`src/rtl/uart_pkg.sv`:
```
// Shared UART definitions: FSM state codes, parity modes and a ceil-log2 helper.
// Used by the receiver and the planned transmitter.
package uart_pkg;

  localparam logic [2:0] ST_IDLE   = 3'd0;
  localparam logic [2:0] ST_START  = 3'd1;
  localparam logic [2:0] ST_DATA   = 3'd2;
  localparam logic [2:0] ST_PARITY = 3'd3;
  localparam logic [2:0] ST_STOP   = 3'd4;

  localparam int PARITY_NONE = 0;
  localparam int PARITY_EVEN = 1;
  localparam int PARITY_ODD  = 2;

  // Smallest r with 2**r >= value; a minimum of 1 keeps counters at least 1 bit wide.
  function automatic int clog2(input int value);
    int r;
    r = 1;
    for (int i = 1; i < 31; i++) begin
      if ((1 << i) < value) r = i + 1;
    end
    return r;
  endfunction

endpackage

```
`src/rtl/uart_sync2.sv`:
```
// Generic two-flop synchroniser for an asynchronous single-bit input.
// RST_VAL sets the value both flops take in reset (the input's idle level).
module uart_sync2 #(
  parameter logic RST_VAL = 1'b1
) (
  input  logic i_clk,
  input  logic i_reset,
  input  logic i_d,
  output logic o_q
);

  logic meta_q, meta_d;
  logic sync_q, sync_d;

  always_comb begin
    meta_d = i_d;
    sync_d = meta_q;
  end

  always_ff @(posedge i_clk or posedge i_reset) begin
    if (i_reset) begin
      meta_q <= RST_VAL;
      sync_q <= RST_VAL;
    end else begin
      meta_q <= meta_d;
      sync_q <= sync_d;
    end
  end

  assign o_q = sync_q;

endmodule

```
`src/rtl/uart_rx_cfg.sv`:
```
// Parametrised UART receiver: oversampled start detection with false-start rejection,
// LSB-first deserialisation, optional parity, one or two checked stop bits.
module uart_rx_cfg
  import uart_pkg::*;
#(
  parameter int NB_DATA     = 8,
  parameter int OVERSAMPLE  = 16,
  parameter int PARITY_MODE = 0,
  parameter int NB_STOP     = 1
) (
  input  logic               i_clk,
  input  logic               i_reset,
  input  logic               i_rx,
  input  logic               i_tick,
  output logic [NB_DATA-1:0] o_data,
  output logic               o_rx_done,
  output logic               o_parity_err,
  output logic               o_frame_err,
  output logic               o_break,
  output logic               o_busy
);

  localparam int TW = clog2(OVERSAMPLE);
  localparam int BW = clog2(NB_DATA + 1);
  localparam logic [TW-1:0] TICK_MID  = TW'(OVERSAMPLE / 2 - 1);
  localparam logic [TW-1:0] TICK_END  = TW'(OVERSAMPLE - 1);
  localparam logic [BW-1:0] DATA_LAST = BW'(NB_DATA - 1);
  localparam logic [BW-1:0] STOP_LAST = BW'(NB_STOP - 1);

  logic rx_s;
  logic [2:0]         state_q, state_d;
  logic [TW-1:0]      tick_q, tick_d;
  logic [BW-1:0]      bit_q, bit_d;
  logic [NB_DATA-1:0] shift_q, shift_d;
  logic               par_q, par_d;
  logic               stop_err_q, stop_err_d;
  logic [NB_DATA-1:0] data_q, data_d;
  logic               done_q, done_d;
  logic               perr_q, perr_d;
  logic               ferr_q, ferr_d;
  logic               brk_q, brk_d;
  logic               busy_q, busy_d;
  logic               tick_mid, sample, final_sample, par_x, par_fail;

  uart_sync2 #(.RST_VAL(1'b1)) u_sync (
    .i_clk   (i_clk),
    .i_reset (i_reset),
    .i_d     (i_rx),
    .o_q     (rx_s)
  );

  assign tick_mid     = i_tick && (tick_q == TICK_MID);
  assign sample       = i_tick && (tick_q == TICK_END);
  assign final_sample = (state_q == ST_STOP) && sample && (bit_q == STOP_LAST);

  // Parity is judged over data plus the received parity bit.
  assign par_x    = (^shift_q) ^ par_q;
  assign par_fail = (PARITY_MODE == PARITY_EVEN) ? par_x :
                    (PARITY_MODE == PARITY_ODD)  ? ~par_x : 1'b0;

  always_ff @(posedge i_clk or posedge i_reset) begin
    if (i_reset) state_q <= ST_IDLE;
    else         state_q <= state_d;
  end

  always_comb begin
    state_d = state_q;
    case (state_q)
      ST_IDLE:   if (!rx_s) state_d = ST_START;
      ST_START:  if (tick_mid) state_d = rx_s ? ST_IDLE : ST_DATA;
      ST_DATA:   if (sample && (bit_q == DATA_LAST))
                   state_d = (PARITY_MODE != PARITY_NONE) ? ST_PARITY : ST_STOP;
      ST_PARITY: if (sample) state_d = ST_STOP;
      ST_STOP:   if (sample && (bit_q == STOP_LAST)) state_d = ST_IDLE;
      default:   state_d = ST_IDLE;
    endcase
  end

  always_comb begin
    tick_d     = tick_q;
    bit_d      = bit_q;
    shift_d    = shift_q;
    par_d      = par_q;
    stop_err_d = stop_err_q;
    data_d     = data_q;
    perr_d     = perr_q;
    ferr_d     = ferr_q;
    brk_d      = brk_q;
    done_d     = 1'b0;
    busy_d     = (state_d != ST_IDLE);

    if (state_d != state_q)   tick_d = '0;
    else if (i_tick)          tick_d = (tick_q == TICK_END) ? '0 : tick_q + 1'b1;

    // bit_q counts data bits in DATA and stop periods in STOP.
    if (state_d != state_q)   bit_d = '0;
    else if (sample && (state_q == ST_DATA || state_q == ST_STOP)) bit_d = bit_q + 1'b1;

    if (state_q == ST_DATA && sample)   shift_d = {rx_s, shift_q[NB_DATA-1:1]};
    if (state_q == ST_PARITY && sample) par_d = rx_s;

    if (state_q != ST_STOP) stop_err_d = 1'b0;
    else if (sample)        stop_err_d = stop_err_q | ~rx_s;

    if (final_sample) begin
      done_d = 1'b1;
      data_d = shift_q;
      perr_d = par_fail;
      ferr_d = stop_err_q | ~rx_s;
      brk_d  = (stop_err_q | ~rx_s) && (shift_q == '0) && !par_q;
    end
  end

  always_ff @(posedge i_clk or posedge i_reset) begin
    if (i_reset) begin
      tick_q     <= '0;
      bit_q      <= '0;
      shift_q    <= '0;
      par_q      <= 1'b0;
      stop_err_q <= 1'b0;
      data_q     <= '0;
      done_q     <= 1'b0;
      perr_q     <= 1'b0;
      ferr_q     <= 1'b0;
      brk_q      <= 1'b0;
      busy_q     <= 1'b0;
    end else begin
      tick_q     <= tick_d;
      bit_q      <= bit_d;
      shift_q    <= shift_d;
      par_q      <= par_d;
      stop_err_q <= stop_err_d;
      data_q     <= data_d;
      done_q     <= done_d;
      perr_q     <= perr_d;
      ferr_q     <= ferr_d;
      brk_q      <= brk_d;
      busy_q     <= busy_d;
    end
  end

  assign o_data       = data_q;
  assign o_rx_done    = done_q;
  assign o_parity_err = perr_q;
  assign o_frame_err  = ferr_q;
  assign o_break      = brk_q;
  assign o_busy       = busy_q;

endmodule
```
`config.mk`:
```
export PLATFORM = asap7
export DESIGN_NAME = uart_rx_cfg
export DESIGN_NICKNAME = d
export VERILOG_FILES = /design/src/rtl/uart_pkg.sv /design/src/rtl/uart_sync2.sv /design/src/rtl/uart_rx_cfg.sv
export SDC_FILE = /design/constraint.sdc
export NUM_CORES = 1
export LEC_CHECK = 0
export BUFFER_PORTS_ARGS = -buffer_cell BUFx2_ASAP7_75t_R
export CORE_MARGIN = 2.5
export CORE_UTILIZATION = 50
export CORNER = TC
export CTS_CLUSTER_SIZE = 28
export DETAILED_ROUTE_END_ITERATION = 8
export PLACE_DENSITY = 0.71
export REMOVE_ABC_BUFFERS = 1
export SLEW_MARGIN = 20
export SYNTH_ARGS = -nofsm -noshare
export SYNTH_HDL_FRONTEND = slang
export SYNTH_SLANG_ARGS = --single-unit
```
`constraint.sdc`:
```
# times in ps, capacitances in fF
create_clock -name i_clk -period 470 [get_ports i_clk]
set_input_delay 0 -clock i_clk [delete_from_list [all_inputs] [get_ports i_clk]]
set_output_delay 0 -clock i_clk [all_outputs]
set_load 2 [all_outputs]
```
### Yosys cells after proc, flatten, opt, wreduce, memory -nomap -nowiden

Cells that the tools add are included.

* output and inout bits: 13
* bits of input ports: 4
* bits in read-only memories: 0
* register bits: 35
* RAM bits: 0
* bits in latches: 0
* memories kept: 0

* bitwise gates (word level): 2
* equality and inequality tests: 9
* multiplexer cells: 15
* divide/modulo/power cells: 0
* multipliers: 0
* $add $sub $neg: 2
* order comparisons: 0
* shifts and indexed selects: 0
* reductions and logical operators: 20

Operators by type and width (number)
* $mux W4: 5
* $mux W3: 5
* $pmux W3 S5: 1
* $logic_and A1 B1 Y1: 11
* $add A4 B1 Y4 const B: 2
* $eq A4 B3 Y1 const B: 2
* $logic_not A8 Y1: 1
* $eq A3 B2 Y1 const B: 2
* $reduce_bool A2 Y1: 3
* $eq A4 B4 Y1 const B: 1
* $logic_not A4 Y1: 1
* $eq A3 B1 Y1 const B: 1
* $eq A3 B3 Y1 const B: 1
* $logic_not A3 Y1: 1
* $mux W1: 3
* $ne A3 B3 Y1: 1
* $ne A3 B3 Y1 const B: 1
* $reduce_bool A3 Y1: 1
* $mux W2: 1
* $logic_not A1 Y1: 1
* $logic_or A1 B1 Y1: 1
* $not A1 Y1: 1
* $or A1 B1 Y1: 1

### Longest topological paths before layout

Gate-level depths: netlist (run 1).

* depth after elaboration: 7
* mapped depth: 8
* mapped depth without buffers: 7

### By module

From an unflattened synthesis (run 1), not the netlist that was laid out.

* cell total of the unflattened synthesis: 172
* area, all modules: 25.471 um2

Modules (own cells, without submodules)
* uart_rx_cfg: times used 1, area each 24.451 um2, cells an instance 166
* uart_sync2: times used 1, area each 1.021 um2, cells an instance 6

### Worst setup path before layout (run 1)

No wires, ideal clock.

* kind: flip-flop to flip-flop
* start: register tick_q[0]
* end: register bit_q[3]
* path buffers: 1
* cell stages (with the launch flop): 7
* clock period less this slack: 268.8 ps
* path slack: 201.2 ps
* data required time: 449.2 ps
* data arrival time: 248.0 ps
* path through: DFFASRHQNx1 NOR2x2 AND4x2 BUFx6f AND5x1 XNOR2x1 AND3x2

* word-level cells in the longest chain between the ends: 7

RTL lines
* start: declaration: line uart_rx_cfg.sv:32 `logic [TW-1:0] tick_q, tick_d;`
* start signal: assignment: line uart_rx_cfg.sv:128 `tick_q <= tick_d;`
* $eq A4 B4 Y1: line uart_rx_cfg.sv:53 `assign sample = i_tick && (tick_q == TICK_END);`
* $logic_and A1 B1 Y1: line uart_rx_cfg.sv:53
* $logic_and A1 B1 Y1, on equally long branches: line uart_rx_cfg.sv:74, uart_rx_cfg.sv:71
* $mux W3, on equally long branches: line uart_rx_cfg.sv:74, uart_rx_cfg.sv:71
* $pmux W3 S5: line uart_rx_cfg.sv:68 `case (state_q)`
* $ne A3 B3 Y1: line uart_rx_cfg.sv:96 `if (state_d != state_q) bit_d = '0;`
* $mux W4 / $reduce_bool A2 Y1 (equally long branches)
* end signal: assignment: line uart_rx_cfg.sv:129 `bit_q <= bit_d;`
* end: declaration: line uart_rx_cfg.sv:33 `logic [BW-1:0] bit_q, bit_d;`

Several ways; a longest one is shown, not always the timed one.
A chain may end at the register's enable or synchronous reset.

### Worst setup path in the final report (run 1)

* start: register state_q[0]
* end: register brk_q, in the netlist o_break

* word-level cells in the longest chain between the ends: 3

RTL lines
* start: declaration: line uart_rx_cfg.sv:31 `logic [2:0] state_q, state_d;`
* start signal: assignment: line uart_rx_cfg.sv:63 `else state_q <= state_d;`
* $eq A3 B3 Y1: line uart_rx_cfg.sv:54 `assign final_sample = (state_q == ST_STOP) && sample && (bit_q == STOP_LAST);`
* $logic_and A1 B1 Y1 (2 in a row): line uart_rx_cfg.sv:54
* end signal: assignment: line uart_rx_cfg.sv:137 `brk_q <= brk_d;`
* end: declaration: line uart_rx_cfg.sv:41 `logic brk_q, brk_d;`

No other way between the ends.

==> out/results.tsv, run 1 <==
stage	metric	value	unit
run_status	status	finished, final reports clean	
synth	synth_cells	163	
timing	period_minus_slack	311	ps
worst_setup_path	crit_slowest_cell	DFFASRHQNx1	
drt	dr_wl_m4	43	um
timing	tightest_slew	188	ps
placed_design	numPortBuffers	15	
final_layout	stdcell_count	270	
floorplanning	core-area	47.7	um2
final_layout	nFillCells	255	
synth	yosys_warnings	1	
synth	yosysUniqueCellTypes	34	
power	power	0.189	mW
drt	drt-pass1-iter-count	2	
synth	ys_ff_latch	35	
global_routing	grt_pass1_vias	1536	
drt	vias_per_cell	6.07	
clock_network	tritoncts	built	
power	p_per_area	6370	nW/um2
worst_setup_path	critPathLaunchType	register	
final_layout	syn2layout_area_growth	17.6	%
synth	synth_top_area_frac	0.524	
timing	finalHoldViolations	0	
drt	drtAntennaViolNets	0	
final_layout	final_nets	225	
drt	vias	1638	
global_routing	grt_max_degree	23	
floorplanning	die_height	12.1	um
final_layout	multi_input_area	10.1	um2
timing	slew-limit-headroom	0.412	
drt	drc_errors	0	
placed_design	dp.cells	257	
floorplanning	die_x	12.1	um
clock_network	clockBufferDepth	2	
worst_setup_path	critical_path.most_common_cell	INVx1	
placed_design	dp_hpwl	333	um
timing	grt_setup_unrepaired	no	
timing	setup_viol	0	
power	vdd_drop_max	1930	uV
drt	wire_per_inst	1.65	um
final_layout	drive_gt1_frac	0.318	
clock_network	insertion_delay	50	ps
clock_network	root_buffer	BUFx2	
timing	fmax	3.22	GHz
floorplanning	dieArea	147	um2
final_layout	most-common-layout-cells	DFFASRHQNx1 (35), TIEHIx1 (35), BUFx2 (28), INVx1 (25)	
clock_network	clk_pin_slew	30	ps
final_layout	seq_area	13.3	um2
global_routing	grt_overflow	0	
placed_design	gp_congestion	0.517	
clock_network	htree_num_levels	2	
global_routing	grt_first_pass_wirelength	738	um
synth	synth_area	25.3	um2
synth	ys_seq_area_frac	0.524	
worst_setup_path	timing_worst_setup_path_type	register to register	
timing	fin_skew	4.22	ps
worst_setup_path	critPathArrivalTime	345	ps
worst_setup_path	cpPeakStageDelay	99	ps
timing	whs	8.38	ps
timing	period_share	0.662	
final_layout	antenna_cells	0	
hold_path	hold_class	input port to asynchronous set/reset pin	
floorplanning	io_pins	17	
drt	m3_length	218	um
worst_setup_path	endpoint_kind	register	
drt	routedLengthm2	174	um
timing	fin_tns_setup	0	ps
clock_network	cts_inserted_buffers	5	
global_routing	grtUsageTotal	0.0380	
floorplanning	rows	25	
synth	ys_top_cells_by_area	DFFASRHQNx1 (52%), OA21x2 (4.8%), INVx1 (4.3%), AOI21x1 (4.1%), NAND2x1 (4.1%)	
run	maxCapViolCount	0	
drt	drt-initial-drc-count	51	
worst_setup_path	path_cells	INVx1 -> OR3x1 -> INVx1 -> NAND3x2 -> INVx5 -> AND5x1 -> AO21x1	
synth	syn_area_per_cell	0.155	um2
drt	drt-total-wl	446	um
floorplanning	initial_core_util	0.530	
power	p_leak	21.2	nW
clock_network	cts.sinks	35	
synth	post-synth-top-area-cell	DFFASRHQNx1	
worst_setup_path	cp.required	504	ps
timing	maxSlewViolCount	0	
clock_network	post_cts_resized	0	
worst_setup_path	crit_fanout	19	
## routing by layer
layer | vias to the layer above | track usage | share of wire
M7 | - | 0 | 0
M6 | 0 | 0 | 0
M5 | 0 | 0.00878 | 0.020
M4 | 14 | 0.0180 | 0.096
M3 | 80 | 0.0752 | 0.49
M2 | 928 | 0.0826 | 0.39
M1 | 616 | - | -
## cell type report
| cell class | instances | share of cell area |
|---|---|---|
| Sequential cell | 35 | 0.446 |
| Tie cell | 36 | 0.0529 |
| Tap cell | 50 | 0.0490 |
| Multi-Input combinational cell | 93 | 0.338 |
| Timing Repair Buffer | 23 | 0.0569 |
| Clock buffer | 6 | 0.0147 |
| Inverter | 27 | 0.0422 |
## worst paths after layout
path                                         start                     to  slack [ps]  cells after the start
max                           state_q[0]$_DFF_PP0_    o_break$_DFFE_PP0P_         159                      7
min                                        i_reset       o_busy$_DFF_PP0_           8                      3
max reg2reg                   state_q[0]$_DFF_PP0_    o_break$_DFFE_PP0P_         159                      7
min reg2reg                u_sync.meta_q$_DFF_PP1_   u_sync.o_q$_DFF_PP1_          48                      1
max in group asynchronous                  i_reset   u_sync.o_q$_DFF_PP1_         343                      4
min in group i_clk                          i_tick  tick_q[2]$_DFFE_PP0P_           9                      4
## timing repair
item / CTS / global route
hold buffers: 7 / 0
hold endpoints to repair: 25 / 0
setup buffers: 0 / 0
## stage by stage
| step | area (um2) | utilization | setup WS (ps) |
|---|---|---|---|
| after floorplan | 26.2 | - | 186 |
| after global routing | 29.7 | 0.623 | 147 |
| after CTS | 29.7 | 0.623 | 161 |
| after detailed placement | 28.8 | 0.603 | 167 |
| after global placement | 28.8 | 0.603 | 176 |
| final | 29.7 | 0.623 | 159 |
## registers in the layout (all words and copies together), names as in the netlist
signal         flops
o_data             8
o_frame_err        1
u_sync.o_q         1
stop_err_q         1
u_sync.meta_q      1
o_break            1
o_rx_done          1
tick_q             4
o_busy             1
state_q            3
par_q              1
shift_q            8
bit_q              4
## cell usage after synthesis
cell type	number
DFFASRHQNx1	35
INVx1	25
NAND2x1	12
OA21x2	12
AND2x2	9
AOI21x1	9
AND3x1	7
AND4x2	6
AO21x1	6
OR3x1	4
XNOR2x2	4
AND4x1	3
AND5x1	3
BUFx3	3
OR4x1	3
BUFx6f	2
OAI21x1	2
XOR2x2	2
AND3x2	1
AO21x2	1
AOI211x1	1
AOI221x1	1
BUFx2	1
INVx2	1
INVx5	1
NAND3x2	1
NOR2x1	1
NOR2x2	1
OA211x2	1
OR2x2	1
OR5x1	1
TIEHIx1	1
TIELOx1	1
XNOR2x1	1
## power breakdown
| part | total (mW) | leakage (nW) | internal (mW) | switching, mW |
|---|---|---|---|---|
| Combinational | 0.0560 | 14.9 | 0.0284 | 0.0276 |
| Clock | 0.0393 | 0.409 | 0.0130 | 0.0263 |
| Sequential | 0.0941 | 5.87 | 0.0786 | 0.0156 |
| Total | 0.189 | 21.2 | 0.120 | 0.0695 |
## kinds of logic after synthesis
kind of cell / after synthesis / synth area share
other: 2 / 0.00346
DFF: 35 / 0.524
buffers and inverters: 33 / 0.0744
and+or+nand+nor: 53 / 0.209
xor gates and xnor gates: 7 / 0.0450
AOI/OAI and AO/OA: 33 / 0.144
## critical path: cells and delay by family (launching register included)
kind                   cells  cell delay, ps
flip-flops                 1              99
AND/OR/NAND/NOR            3             101
AO/OA/AOI/OAI              1              17
buffers and inverters      3              74
Power figures use the tool's default switching activity.
==> run 2, diff against run 1 <==
Settings changed: ABC_AREA from default to 1, PLACE_DENSITY 0.71 to 0.7.
Clock period 470 ps to 315 ps, I/O delays scaled along.
==> out/results.tsv, run 2 <==
stage	metric	value	unit	change
run_status	status	finished, final reports clean		
floorplanning	die_x	12.3	um	+1.8%
placed_design	dp_hpwl	305	um	-8.6%
clock_network	root_buffer	BUFx2		
timing	finalHoldViolations	0		unchanged
synth	yosys_warnings	1		unchanged
power	p_seq_frac	0.434		-0.063
power	vdd_drop_max	1800	uV	-6.8%
synth	synth.most_common_cell	INVx1		
worst_setup_path	crit_fanout	16		-3
run	maxCapViolCount	0		unchanged
clock_network	htree_num_levels	2		unchanged
timing	fin_tns_setup	0	ps	unchanged
drt	drc_errors	0		unchanged
synth	synth_ff_type	DFFASRHQNx1		
synth	synth_cells	190		+17%
clock_network	cts_inserted_buffers	5		unchanged
placed_design	dp.cells	290		+13%
power	internal_power	0.172	mW	+43%
placed_design	placed_area	30.7	um2	+6.6%
timing	fmax	3.60	GHz	+12%
synth	ys_seq_area_frac	0.493		-0.0310
floorplanning	io_pins	17		unchanged
final_layout	stdcell_count	306		+13%
synth	post-synth-top-area-cell	DFFASRHQNx1		
final_layout	drive_gt1_frac	0.248		-0.0702
clock_network	insertion_delay	52	ps	+2 ps
floorplanning	rows	26		+4.0%
final_layout	antenna_cells	0		unchanged
synth	synthTopCellsByCount	INVx1 (44), DFFASRHQNx1 (35), NOR2x1 (25), NAND2x1 (17), AO21x1 (11)		
final_layout	most-common-layout-cells	INVx1 (44), DFFASRHQNx1 (35), TIEHIx1 (35), BUFx2 (28), NOR2x1 (25)		
timing	maxSlewViolCount	0		unchanged
synth	syn_area_per_cell	0.142	um2	-8.8%
clock_network	tritoncts	built		
drt	drt-pass1-iter-count	4		+2
worst_setup_path	critPathLaunchType	register		
power	p_clk_frac	0.306		+0.098
final_layout	final_nets	257		+14%
drt	drt-total-wl	395	um	-11%
placed_design	dp_slack	43.6	ps	-123 ps
timing	slew-limit-headroom	0.526		+0.114
drt	drtAntennaViolNets	0		unchanged
synth	async_flop_share	1.00		unchanged
worst_setup_path	critPathArrivalTime	313	ps	-32 ps
timing	setup_viol	0		unchanged
power	p_leak	23.6	nW	+12%
synth	synth_area	26.9	um2	+6.3%
hold_path	hold_class	input port to register		
clock_network	clockBufferDepth	2		unchanged
floorplanning	die_height	12.3	um	+1.8%
timing	grt_setup_unrepaired	no		
placed_design	gp_congestion	0.502		-2.8%
timing	period_minus_slack	278	ps	-33.0 ps
floorplanning	initial_core_util	0.525		-0.00441
global_routing	grt_max_degree	20		-13%
clock_network	clk_pin_slew	34	ps	+4 ps
clock_network	hold_buffers	8		+1
clock_network	post_cts_resized	0		unchanged
drt	wire_per_inst	1.29	um	-22%
placed_design	numPortBuffers	15		unchanged
timing	period_share	0.882		+0.221
floorplanning	dieArea	152	um2	+3.7%
drt	vias_per_cell	5.29		-13%
worst_setup_path	timing_worst_setup_path_type	register to register		
synth	synth_top_area_frac	0.493		-0.0310
global_routing	grt_first_pass_wirelength	682	um	-7.6%
global_routing	grtUsageTotal	0.0346		-0.00348
clock_network	cts.sinks	35		unchanged
power	combPwrFrac	0.260		-0.036
timing	tightest_slew	152	ps	-36.4 ps
final_layout	final_area	32.1	um2	+7.8%
final_layout	layout_commonest_cell	INVx1		
global_routing	grt_overflow	0		unchanged
timing	worst_slack	37.1	ps	-122 ps
timing	fin_skew	4.75	ps	+0.521 ps
final_layout	syn2layout_area_growth	19.3	%	
synth	yosysUniqueCellTypes	30		-12%
drt	drt-initial-drc-count	55		+7.8%
power	switchingPower	0.0998	mW	+44%
power	p_per_area	8460	nW/um2	+33%
global_routing	grt_pass1_vias	1507		-1.9%
worst_setup_path	endpoint_kind	register		
power	p_sw_frac	0.368		+0.00122
worst_setup_path	cp.required	350	ps	-153 ps
drt	vias	1618		-1.2%
floorplanning	core-area	51.2	um2	+7.2%
clock_network	postCtsSetupRepairBufs	0		unchanged
synth	ys_ff_latch	35		unchanged
synth	ys_top_cells_by_area	DFFASRHQNx1 (49%), NOR2x1 (8.1%), INVx1 (7.2%), NAND2x1 (5.5%), OA21x2 (3.8%)		
==> run 2: path summary, 6_finish.rpt <==
path	end	from	depth (start not counted)	slack, ps
setup / recovery	o_data[6]$_DFFE_PP0P_	tick_q[2]$_DFFE_PP0P_	6	37
hold reg to reg	u_sync.o_q$_DFF_PP1_	u_sync.meta_q$_DFF_PP1_	1	46
min in group asynchronous	tick_q[1]$_DFFE_PP0P_	i_reset	4	10
max in group asynchronous	shift_q[1]$_DFFE_PP0P_	i_reset	5	208
hold / removal	tick_q[1]$_DFFE_PP0P_	i_tick	5	9
setup reg to reg	o_data[6]$_DFFE_PP0P_	tick_q[2]$_DFFE_PP0P_	6	37
==> run 2: power groups by stage <==
stage / clock [mW] / sequential (mW) / combinational, mW
floorplan: 0 / 0.120 / 0.0614
global placement: 0 / 0.121 / 0.0689
detailed placement: 0 / 0.121 / 0.0692
CTS: 0.0848 / 0.118 / 0.0712
global route: 0.0884 / 0.119 / 0.0755
finish: 0.0831 / 0.118 / 0.0705
==> run 2: cells by family (layout without fill, tap and decap cells) <==
family,Yosys count,after routing,synth area share
AND/OR/NAND/NOR,64,64,0.242
buffers and inverters,50,80,0.0971
flip-flops,35,35,0.493
AO/OA/AOI/OAI,32,32,0.123
XOR/XNOR,7,7,0.0418
other,2,36,0.00325
==> run 2: cell type report <==
class / instances / area, um2
inverter: 46 / 2.06
multi-input combinational: 103 / 10.9
tap: 52 / 1.52
sequential: 35 / 13.3
fill: 287 / 19.1
timing repair buffer: 26 / 1.94
tie: 36 / 1.57
clock buffer: 7 / 0.714
clock inverter: 1 / 0.0875
==> run 2: routing by layer <==
metal | vias up | wire (um) | GRT usage
M1 | 656 | - | -
M5 | 0 | 12 | 0.0118
M7 | - | 0 | 0
M6 | 0 | 0 | 0
M4 | 12 | 33 | 0.0169
M3 | 51 | 191 | 0.0658
M2 | 899 | 158 | 0.0745
==> run 2: worst max-delay path, stage by stage, from the launching register on <==
cell and delay (ps):
DFFASRHQNx1 84, NOR3x2 33, NAND2x2 29, OR3x1 35, BUFx3 33, NAND2x1 18, OA21x2 23
==> run 2: through the flow <==
stage	total power, mW	util	hold WS, ps
floorplan	0.182	-	-10.4
global placement	0.190	0.600	5.47
detailed placement	0.190	0.600	5.54
CTS	0.274	0.627	6.85
global route	0.282	0.627	5.98
finish	0.271	0.627	8.81
